[config.mk]
export PLATFORM = asap7
export DESIGN_NAME = fpu_normalizer
export DESIGN_NICKNAME = d
export VERILOG_FILES = /design/src/rtl/fpu_normalizer.sv
export SDC_FILE = /design/constraint.sdc
export NUM_CORES = 1
export LEC_CHECK = 0
export BUFFER_PORTS_ARGS = -buffer_cell BUFx2_ASAP7_75t_R
export CAP_MARGIN = 20
export CELL_PAD_IN_SITES_DETAIL_PLACEMENT = 1
export CELL_PAD_IN_SITES_GLOBAL_PLACEMENT = 2
export CORE_UTILIZATION = 42
export CORNER = BC
export CTS_BUF_LIST = BUFx4_ASAP7_75t_R BUFx8_ASAP7_75t_R BUFx16f_ASAP7_75t_R
export DETAILED_ROUTE_END_ITERATION = 12
export PLACE_DENSITY = 0.95
export SLEW_MARGIN = 40
export SYNTH_ARGS = -nofsm -noshare
export SYNTH_HDL_FRONTEND = slang
export SYNTH_SLANG_ARGS = --single-unit
[constraint.sdc]
# times in ps, capacitances in fF
create_clock -name clk -period 569 [get_ports clk]
set_input_delay 113.8 -clock clk [delete_from_list [all_inputs] [get_ports clk]]
set_output_delay 113.8 -clock clk [all_outputs]
set_load 5 [all_outputs]
[src/rtl/fpu_normalizer.sv]
// rtl/fpu_normalizer.sv - normalizes and rounds a raw adder sum into an IEEE-754 single result
// One operation in flight; NORM does one shift per cycle, ROUND does nearest-even.
`timescale 1ns/1ps
module fpu_normalizer (
  input  logic        clk,
  input  logic        reset,
  input  logic        in_valid,
  output logic        in_ready,
  input  logic        in_sign,
  input  logic [8:0]  in_exp,
  input  logic [26:0] in_man,
  output logic        out_valid,
  input  logic        out_ready,
  output logic [31:0] out_result
);

  typedef enum logic [1:0] {IDLE, NORM, ROUND, DONE} state_t;

  localparam logic [4:0] MAX_LEFT_SHIFTS = 5'd24;

  state_t      state, state_n;
  logic        sign_q, sign_n;
  logic [8:0]  exp_q, exp_n;
  logic [26:0] man_q, man_n;
  logic [31:0] result_q, result_n;
  logic [4:0]  shift_cnt, shift_cnt_n;

  logic        round_up;
  logic [23:0] frac_sum;
  logic [9:0]  exp_rounded;

  // man_q[1] is guard, man_q[0] sticky, man_q[2] the frac lsb
  always_comb begin
    round_up    = man_q[1] & (man_q[0] | man_q[2]);
    frac_sum    = {1'b0, man_q[24:2]} + {23'b0, round_up};
    exp_rounded = {1'b0, exp_q} + {9'b0, frac_sum[23]};
  end

  always_comb begin
    state_n     = state;
    sign_n      = sign_q;
    exp_n       = exp_q;
    man_n       = man_q;
    result_n    = result_q;
    shift_cnt_n = shift_cnt;
    in_ready    = 1'b0;
    out_valid   = 1'b0;
    case (state)
      IDLE: begin
        in_ready = 1'b1;
        if (in_valid) begin
          sign_n      = in_sign;
          exp_n       = in_exp;
          man_n       = in_man;
          shift_cnt_n = 5'd0;
          state_n     = NORM;
        end
      end
      NORM: begin
        if (man_q[26]) begin
          man_n   = {1'b0, man_q[26:2], man_q[1] | man_q[0]};
          exp_n   = exp_q + 9'd1;
          state_n = ROUND;
        end else if (man_q == 27'd0 || (exp_q == 9'd0 && !man_q[25])) begin
          result_n = {sign_q, 31'b0};
          state_n  = DONE;
        end else if (man_q[25]) begin
          state_n = ROUND;
        end else if (exp_q == 9'd1 || shift_cnt == MAX_LEFT_SHIFTS) begin
          // no denormals: underflow or exhausted shift budget flushes to zero
          result_n = {sign_q, 31'b0};
          state_n  = DONE;
        end else begin
          man_n       = man_q << 1;
          exp_n       = exp_q - 9'd1;
          shift_cnt_n = shift_cnt + 5'd1;
        end
      end
      ROUND: begin
        if (exp_rounded >= 10'd255) begin
          result_n = {sign_q, 8'hFF, 23'b0};
        end else begin
          result_n = {sign_q, exp_rounded[7:0], frac_sum[22:0]};
        end
        state_n = DONE;
      end
      DONE: begin
        out_valid = 1'b1;
        if (out_ready) begin
          state_n = IDLE;
        end
      end
      default: state_n = IDLE;
    endcase
  end

  always_ff @(posedge clk or posedge reset) begin
    if (reset) begin
      state     <= IDLE;
      sign_q    <= 1'b0;
      exp_q     <= 9'd0;
      man_q     <= 27'd0;
      result_q  <= 32'd0;
      shift_cnt <= 5'd0;
    end else begin
      state     <= state_n;
      sign_q    <= sign_n;
      exp_q     <= exp_n;
      man_q     <= man_n;
      result_q  <= result_n;
      shift_cnt <= shift_cnt_n;
    end
  end

  assign out_result = result_q;

endmodule
[asap7_excerpts/config.mk]
# Some lines of asap7/config.mk
# The design's config.mk overrides what is set with ?=.
export DONT_USE_CELLS          = *x1p*_ASAP7* *xp*_ASAP7*
export DONT_USE_CELLS          += SDF* ICG*
export MIN_ROUTING_LAYER       ?= M2
export MIN_CLK_ROUTING_LAYER   ?= M4
export MAX_ROUTING_LAYER       ?= M7
[asap7_excerpts/tech.lef]
# Some lines of asap7/lef/asap7_tech_1x_201209.lef
LAYER M1
  TYPE ROUTING ;
  DIRECTION VERTICAL ;
  PITCH 0.036 ;
  WIDTH 0.018 ;
END M1
LAYER M2
  TYPE ROUTING ;
  DIRECTION HORIZONTAL ;
  WIDTH 0.018 ;
  PITCH 0.045 0.036 ;
END M2
LAYER M3
  TYPE ROUTING ;
  DIRECTION VERTICAL ;
  PITCH 0.036 ;
  WIDTH 0.018 ;
END M3
LAYER M4
  TYPE ROUTING ;
  DIRECTION HORIZONTAL ;
  PITCH 0.048 ;
  WIDTH 0.024 ;
END M4
LAYER M5
  TYPE ROUTING ;
  DIRECTION VERTICAL ;
  PITCH 0.048 ;
  WIDTH 0.024 ;
END M5
LAYER M6
  TYPE ROUTING ;
  DIRECTION HORIZONTAL ;
  PITCH 0.064 ;
  WIDTH 0.032 ;
END M6
LAYER M7
  TYPE ROUTING ;
  DIRECTION VERTICAL ;
  PITCH 0.064 ;
  WIDTH 0.032 ;
  TYPE ROUTING ;
  DIRECTION VERTICAL ;
END M7
# Some lines of asap7/lef/asap7sc7p5t_28_R_1x_220121a.lef
SITE asap7sc7p5t
  CLASS CORE ;
  SIZE 0.054 BY 0.270 ;
END asap7sc7p5t
[asap7_excerpts/setRC.tcl]
# Some lines of asap7/setRC.tcl
# Resistance in kohm and capacitance in fF, per um of wire. Final timing uses extracted values instead.
set_layer_rc -layer M2 -resistance 4.62311E-02 -capacitance 1.84542E-01
set_layer_rc -layer M3 -resistance 3.63251E-02 -capacitance 1.53955E-01
set_layer_rc -layer M4 -resistance 2.03083E-02 -capacitance 1.89434E-01
set_layer_rc -layer M5 -resistance 1.93005E-02 -capacitance 1.71593E-01
set_layer_rc -layer M6 -resistance 1.18619E-02 -capacitance 1.76146E-01
set_layer_rc -layer M7 -resistance 1.25311E-02 -capacitance 1.47030E-01
set_wire_rc -signal -resistance 3.23151E-02 -capacitance 1.73323E-01
set_wire_rc -clock -resistance 5.13971E-02 -capacitance 1.44549E-01
[asap7_excerpts/cells.lib]
/* An excerpt, not the whole library; the values are those that the flow read. It holds, for a
   selection of cell families, the type with the most total area after synthesis. Some cells of the
   worst setup path after synthesis are included. Some of that path's arcs have their delay table,
   with only the index points near the path's slews and loads. Where several tables fit an arc's
   edges, the slowest sets its delay; tables that set no delay on this path are left out. All files
   have the units and conditions of the first. Everything else is left out. */
/* asap7/lib/NLDM/asap7sc7p5t_AO_RVT_FF_nldm_211120.lib.gz */
library (asap7sc7p5t_AO_RVT_FF_nldm_211120) {
  delay_model : table_lookup;
  capacitive_load_unit (1,ff);
  leakage_power_unit : "1pW";
  time_unit : "1ps";
  voltage_unit : "1V";
  nom_temperature : 0;
  nom_voltage : 0.77;
  operating_conditions (PVT_0P77V_0C) {
    process : 1;
    temperature : 0;
    voltage : 0.77;
  }
  lu_table_template (delay_template_7x7_x1) {
    variable_1 : input_net_transition;
    variable_2 : total_output_net_capacitance;
  }
  cell (AO32x1_ASAP7_75t_R) {
    area : 0.11664;
    pin (Y) {
      direction : output;
      function : "(A1 * A2 * A3) + (B1 * B2)";
      timing () {
        related_pin : "A2";
        timing_sense : positive_unate;
        timing_type : combinational;
        when : "(A1 * A3 * B1 * !B2)";
        cell_fall (delay_template_7x7_x1) {
          index_1 ("5, 10");
          index_2 ("0.72, 1.44");
          values ( \
            "20.2424, 22.6815", \
            "21.3967, 23.839" \
          );
        }
      }
    }
    pin (A1) {
      direction : input;
      capacitance : 0.555933;
      rise_capacitance : 0.551033;
      fall_capacitance : 0.555933;
    }
    pin (A2) {
      direction : input;
      capacitance : 0.469737;
      rise_capacitance : 0.469737;
      fall_capacitance : 0.466388;
    }
    pin (A3) {
      direction : input;
      capacitance : 0.517448;
      rise_capacitance : 0.517448;
      fall_capacitance : 0.513832;
    }
    pin (B1) {
      direction : input;
      capacitance : 0.485909;
      rise_capacitance : 0.485159;
      fall_capacitance : 0.485909;
    }
    pin (B2) {
      direction : input;
      capacitance : 0.443089;
      rise_capacitance : 0.443089;
      fall_capacitance : 0.437955;
    }
  }
}
/* asap7/lib/NLDM/asap7sc7p5t_INVBUF_RVT_FF_nldm_220122.lib.gz */
library (asap7sc7p5t_INVBUF_RVT_FF_nldm_211120) {
  lu_table_template (delay_template_7x7_x1) {
    variable_1 : input_net_transition;
    variable_2 : total_output_net_capacitance;
  }
  cell (BUFx6f_ASAP7_75t_R) {
    area : 0.1458;
    pin (Y) {
      direction : output;
      function : "A";
      timing () {
        related_pin : "A";
        timing_sense : positive_unate;
        timing_type : combinational;
        cell_fall (delay_template_7x7_x1) {
          index_1 ("10, 20, 40");
          index_2 ("2.88, 5.76, 11.52");
          values ( \
            "13.3651, 14.9841, 17.745", \
            "16.4406, 18.0847, 20.795", \
            "20.8547, 22.59, 25.426" \
          );
        }
      }
    }
    pin (A) {
      direction : input;
      capacitance : 1.33316;
      rise_capacitance : 1.33316;
      fall_capacitance : 1.32962;
    }
  }
}
/* asap7/lib/NLDM/asap7sc7p5t_SIMPLE_RVT_FF_nldm_211120.lib.gz */
library (asap7sc7p5t_SIMPLE_RVT_FF_nldm_250407) {
  lu_table_template (delay_template_7x7) {
    variable_1 : input_net_transition;
    variable_2 : total_output_net_capacitance;
  }
  cell (AND3x1_ASAP7_75t_R) {
    area : 0.08748;
    cell_leakage_power : 64.4823;
    leakage_power () {
      value : 64.4823;
    }
    pin (Y) {
      direction : output;
      function : "(A * B * C)";
    }
    pin (A) {
      direction : input;
      capacitance : 0.653322;
      rise_capacitance : 0.652422;
      fall_capacitance : 0.653322;
    }
    pin (B) {
      direction : input;
      capacitance : 0.612447;
      rise_capacitance : 0.612447;
      fall_capacitance : 0.601276;
    }
    pin (C) {
      direction : input;
      capacitance : 0.645417;
      rise_capacitance : 0.645417;
      fall_capacitance : 0.633478;
    }
  }
  cell (OR3x1_ASAP7_75t_R) {
    area : 0.08748;
    pin (Y) {
      direction : output;
      function : "(A) + (B) + (C)";
      timing () {
        related_pin : "A";
        timing_sense : positive_unate;
        timing_type : combinational;
        cell_fall (delay_template_7x7) {
          index_1 ("10, 20");
          index_2 ("0.72, 1.44");
          values ( \
            "19.2306, 21.7854", \
            "22.079, 24.6317" \
          );
        }
      }
    }
    pin (A) {
      direction : input;
      capacitance : 0.653695;
      rise_capacitance : 0.653695;
      fall_capacitance : 0.652467;
    }
    pin (B) {
      direction : input;
      capacitance : 0.613187;
      rise_capacitance : 0.60146;
      fall_capacitance : 0.613187;
    }
    pin (C) {
      direction : input;
      capacitance : 0.646268;
      rise_capacitance : 0.633163;
      fall_capacitance : 0.646268;
    }
  }
  cell (OR4x1_ASAP7_75t_R) {
    area : 0.10206;
    cell_leakage_power : 68.2901;
    leakage_power () {
      value : 68.2901;
    }
    pin (Y) {
      direction : output;
      function : "(A) + (B) + (C) + (D)";
    }
    pin (A) {
      direction : input;
      capacitance : 0.65693;
      rise_capacitance : 0.65693;
      fall_capacitance : 0.65538;
    }
    pin (B) {
      direction : input;
      capacitance : 0.613645;
      rise_capacitance : 0.602144;
      fall_capacitance : 0.613645;
    }
    pin (C) {
      direction : input;
      capacitance : 0.612334;
      rise_capacitance : 0.599666;
      fall_capacitance : 0.612334;
    }
    pin (D) {
      direction : input;
      capacitance : 0.630443;
      rise_capacitance : 0.61667;
      fall_capacitance : 0.630443;
    }
  }
  cell (OR4x2_ASAP7_75t_R) {
    area : 0.11664;
    pin (Y) {
      direction : output;
      function : "(A) + (B) + (C) + (D)";
      timing () {
        related_pin : "C";
        timing_sense : positive_unate;
        timing_type : combinational;
        cell_fall (delay_template_7x7) {
          index_1 ("20, 40, 80");
          index_2 ("2.88, 5.76");
          values ( \
            "37.0467, 42.2917", \
            "40.4303, 45.6838", \
            "45.891, 51.3268" \
          );
        }
      }
    }
    pin (A) {
      direction : input;
      capacitance : 0.656953;
      rise_capacitance : 0.656953;
      fall_capacitance : 0.655805;
    }
    pin (B) {
      direction : input;
      capacitance : 0.61397;
      rise_capacitance : 0.602273;
      fall_capacitance : 0.61397;
    }
    pin (C) {
      direction : input;
      capacitance : 0.611683;
      rise_capacitance : 0.599487;
      fall_capacitance : 0.611683;
    }
    pin (D) {
      direction : input;
      capacitance : 0.629715;
      rise_capacitance : 0.616013;
      fall_capacitance : 0.629715;
    }
  }
  cell (XNOR2x1_ASAP7_75t_R) {
    area : 0.17496;
    pin (Y) {
      direction : output;
      function : "(A * B) + (!A * !B)";
      timing () {
        related_pin : "B";
        timing_sense : positive_unate;
        timing_type : combinational;
        when : "A";
        cell_fall (delay_template_7x7) {
          index_1 ("5, 10, 20");
          index_2 ("1.44, 2.88");
          values ( \
            "14.541, 17.7088", \
            "16.2106, 19.374", \
            "19.1772, 22.3421" \
          );
        }
      }
    }
    pin (A) {
      direction : input;
      capacitance : 1.68122;
      rise_capacitance : 1.63658;
      fall_capacitance : 1.68122;
    }
    pin (B) {
      direction : input;
      capacitance : 1.69924;
      rise_capacitance : 1.68495;
      fall_capacitance : 1.69924;
    }
  }
}
/* asap7/lib/NLDM/asap7sc7p5t_SEQ_RVT_FF_nldm_220123.lib */
library (asap7sc7p5t_SEQ_RVT_FF_nldm_220123) {
  lu_table_template (delay_template_7x7) {
    variable_1 : input_net_transition;
    variable_2 : total_output_net_capacitance;
  }
  cell (DFFASRHQNx1_ASAP7_75t_R) {
    area : 0.37908;
    leakage_power () {
      value : 190.671;
    }
    pin (QN) {
      direction : output;
      function : "IQN";
      timing () {
        related_pin : "CLK";
        timing_sense : non_unate;
        timing_type : rising_edge;
        cell_fall (delay_template_7x7) {
          index_1 ("5, 10, 20");
          index_2 ("2.88, 5.76");
          values ( \
            "46.7566, 56.3899", \
            "48.2945, 57.9249", \
            "51.0991, 60.73" \
          );
        }
      }
    }
    pin (CLK) {
      direction : input;
      capacitance : 0.503152;
      rise_capacitance : 0.503152;
      fall_capacitance : 0.502958;
    }
    pin (D) {
      direction : input;
      capacitance : 0.623429;
      rise_capacitance : 0.623429;
      fall_capacitance : 0.620511;
    }
    pin (RESETN) {
      direction : input;
      capacitance : 0.802909;
      rise_capacitance : 0.802909;
      fall_capacitance : 0.800303;
    }
    pin (SETN) {
      direction : input;
      capacitance : 1.16446;
      rise_capacitance : 1.16211;
      fall_capacitance : 1.16446;
    }
    ff (IQN,IQNN) {
      clear : "!SETN";
      clocked_on : "CLK";
      next_state : "!D";
      preset : "!RESETN";
    }
  }
}
The excerpt's cells in the synthesized netlist
- cells by type (cell type ; count ; area of all instances (um^2)):
    DFFASRHQNx1 ; 76 ; 28.810
    AND3x1 ; 54 ; 4.724
    OR4x1 ; 38 ; 3.878
    AO32x1 ; 27 ; 3.149
    OR3x1 ; 21 ; 1.837
    BUFx6f ; 3 ; 0.437
    XNOR2x1 ; 1 ; 0.175
    OR4x2 ; 1 ; 0.117
    types not in the excerpt (25) ; 346 ; 32.470
    all cells ; 567 ; 75.597

Worst setup path after synthesis, arc by arc
Ideal clock, no wire load.
- path type: reg-to-reg
- clock arrival at the launching flip-flop: 0.0 ps
- arcs (cell type ; timing arc ; edges ; slew at the input (ps) ; output load (fF) ; arc delay (ps)):
    DFFASRHQNx1 ; CLK to QN ; rise to fall ; 0.0 ; 4.43 ; 50.4
    OR5x1 ; B to Y ; fall to fall ; 34.2 ; 3.58 ; 44.0
    OR4x2 ; C to Y ; fall to fall ; 26.2 ; 4.30 ; 40.7
    OR3x1 ; A to Y ; fall to fall ; 19.7 ; 1.33 ; 24.2
    BUFx6f ; A to Y ; fall to fall ; 11.7 ; 6.32 ; 15.8
    XNOR2x1 ; B to Y ; fall to fall ; 8.8 ; 1.76 ; 16.5
    OR5x1 ; D to Y ; fall to fall ; 14.6 ; 4.06 ; 44.5
    BUFx6f ; A to Y ; fall to fall ; 28.4 ; 5.29 ; 19.7
    AO32x1 ; A2 to Y ; fall to fall ; 8.6 ; 0.62 ; 20.7
- arrival time: 276.5 ps
- required time: 563.2 ps
- path slack: 286.7 ps

==> run metrics <==
slowest stage delay, CP=between 70 and 80 ps; warnings from Yosys=1; first-pass GRT wire length=2970 µm; TritonCTS Buffers=9; number of cells produced by synthesis=567; Pleak=~40 nW; Crit. End Element=register; number of cells in the design after placement=between 700 and 800; fillcell total=between 1k and 1.5k; sum of routed wire segments on M2=between 700 and 800 µm; number of setup violations in the final report=0; setup_tns=0 ps; Slew HR=between 50 and 60%; final count of hold timing violations=0; Avg Cell Area, Syn=around 0.13 µm²; number of DRC markers after the initial detailed-route iteration=approximately 190; number of H-tree branching levels=3; total standard cell area after synthesis=approximately 76 µm²; die boundary height=around 15 µm; vias per cell=~7.9; share of post-route cells with drive strength above 1=approximately a quarter; final weighted congestion of routability-driven global placement=~0.6; time the worst path needs with I/O delays and setup=roughly 390 ps; Post-Route Utilization=between 40 and 50%; final period utilization=approximately two thirds; clock slew seen by the registers of the worst setup and hold paths=17 ps; sort of element at the start of the critical path=register; M4 wirelength from detailed routing=~200 µm; maximum number of pins on one net before global-route repair=between 40 and 50; setup clock skew after layout=between 3 and 4 ps; Hold WC Path Type=reg -> reg; total power after layout=around 0.0015 W; top-level port count=75; Resized Gates After CTS=0; Port-buffer cells=74; arrival time worst endpoint=about 430 ps; Layout area overhead=13.9%; slowest stage cell, crit path=DFFASRHQNx1; CP Class=reg -> reg; final wirelength=approximately 1900 µm; Top cell by count, worst path=BUFx3; slew of the pin with the lowest slew margin=approximately 150 ps; Max rail drop VDD=about 3 mV; setup bufs post-CTS=0; routed wire length per instance=approximately 2.3 µm; portion of the post-synthesis area used by sequential elements=a little under two fifths; Required @ worst endpoint=between 600 and 700 ps; setup repair after global routing missed its margin=no; DRC violation count after routing=0; first-pass detailed-route iteration total=4; number of distinct library cell variants in the gate-level netlist after synthesis=33; vias=about 6.2k; max-cap viol count=0; clock sink count=76; root buffer selected by CTS=BUFx4; Final Max Tran Viols=0; standard-cell row count=between 40 and 50; maximum operating frequency=roughly 2.6 GHz; NumNets Final=around 730; Worst Path Max Fanout=36; Inserted Diodes=0; Hold WS=about 40 ps; hpwl dp=around 1400 µm; M3 Wirelength=878 µm; run status=finished clean; CTS hold repair buffers=0; count of nets left with antenna violations after detail routing=0; PwrDens=between 15000 and 20000 nW/µm²; effective utilization at floorplan=between 40 and 50%; floorplan die area=roughly 240 µm²; critical path cell sequence=INVx1, OR3x1, AOI21x1, BUFx3, NOR3x1, BUFx3, OA21x2; Bufs on Longest Clock Path=2; vias in the first global route=5729; clock insertion delay at the later pin of the skew report=48 ps; Synth Register Bits=76; Die Wd=roughly 15 µm; Total Routing Usage GR=under 10%; CTS tree=built; Post-Layout Cell Count=between 700 and 800; core region area=between 150 and 200 µm²; sum of overflow across all layers after global routing=0
## area by class of cell
class | instances | area (µm²) | area share (%)
sequential | 76 | 28.8 | 33.5
multi-input combinational | 365 | 39.7 | 46.1
timing repair buffer | 82 | 6.27 | 7.28
tie | 76 | 3.32 | 3.86
clock buffer | 14 | 1.65 | 1.91
clock inverter | 1 | 0.0729 | 0.0847
tap | 98 | 2.86 | 3.32
inverter | 78 | 3.43 | 3.98
## flip-flops by register name (all words and copies together), names as in the netlist
signal,flops
exp_q,9
man_q,27
out_result,32
shift_cnt,5
sign_q,1
state,2
## metal layers
metal / vias up / global-route usage [%] / share of wire [%]
M1: 2241 / - / -
M2: 3465 / 23.4 / 38
M3: 469 / 17.9 / 47
M4: 60 / 1.99 / 11
M5: 0 / 3.05 / 3.4
M6: 0 / 0 / 0
M7: - / 0 / 0
## logic make-up after synthesis
logic type             share of synthesized area, %
buffers and inverters                          9.33
flip-flops                                     38.1
other                                        0.0579
XOR/XNOR                                       2.57
AND/OR/NAND/NOR                                23.8
AO/OA/AOI/OAI                                  26.2
## cells in the mapped netlist (all sizes together)
library cell / number / area share [%]
AND2: 17 / 2.0
AND3: 54 / 6.2
AND4: 6 / 0.81
AND5: 5 / 0.77
AO21: 17 / 2.0
AO22: 8 / 1.4
AO221: 24 / 4.6
AO31: 3 / 0.93
AO32: 27 / 4.2
AOI21: 6 / 0.93
AOI211: 2 / 0.46
AOI22: 2 / 0.39
BUF: 47 / 4.8
DFFASRHQN: 76 / 38
INV: 78 / 4.5
NAND2: 14 / 1.6
NAND3: 1 / 0.21
NOR2: 16 / 1.9
NOR3: 2 / 0.42
OA21: 36 / 4.9
OA211: 5 / 0.77
OA31: 4 / 1.2
OAI21: 23 / 3.5
OAI22: 5 / 0.96
OR2: 8 / 0.93
OR3: 21 / 2.4
OR4: 39 / 5.3
OR5: 8 / 1.2
TIEHI: 1 / 0.058
XNOR2: 12 / 2.6
## stage by stage
stage / setup WS [ps] / area (µm²)
2_1_floorplan: 287 / 78.9
3_3_place_gp: 196 / 83.9
3_5_place_dp: 200 / 84.4
4_1_cts: 196 / 86.1
5_1_grt: 168 / 86.1
6_report: 180 / 86.1
## final timing paths
check / endpoint / slack, ps / cells past startpoint / start
worst min register to register: out_result[29] / 40 / 1 / out_result[29]
worst max register to register: man_q[4] / 180 / 7 / man_q[26]
min in group asynchronous: out_result[28] / 82 / 2 / reset
worst min-delay path: out_result[29] / 40 / 1 / out_result[29]
worst max-delay path: man_q[4] / 180 / 7 / man_q[26]
max in group asynchronous: man_q[7] / 393 / 3 / reset
## critical path, delay by kind of cell, from the launching register on
family	cells	cell delay, ps
buffers and inverters	3	150
and+or+nand+nor	2	93
DFF	1	78
AOI/OAI and AO/OA	2	40
## cells in the final DEF, fill, tap and decap left out, types with 14 or more instances in the layout
cell type	netlist	routed
OR3x1	21	21
OAI21x1	23	23
AO21x1	17	17
AND2x2	17	17
NAND2x1	14	14
TIEHIx1	1	76
AO32x1	27	27
OR4x1	38	38
AO221x1	24	24
INVx1	78	77
BUFx2	44	74
AND3x1	54	54
OA21x2	36	36
NOR2x1	16	16
DFFASRHQNx1	76	76
## where the power goes
group	internal (W)	switching [W]
logic	0.000390	0.000460
clock network	0.0000704	0.0000672
registers	0.000344	0.000127
(Power assumes the default switching activity.)
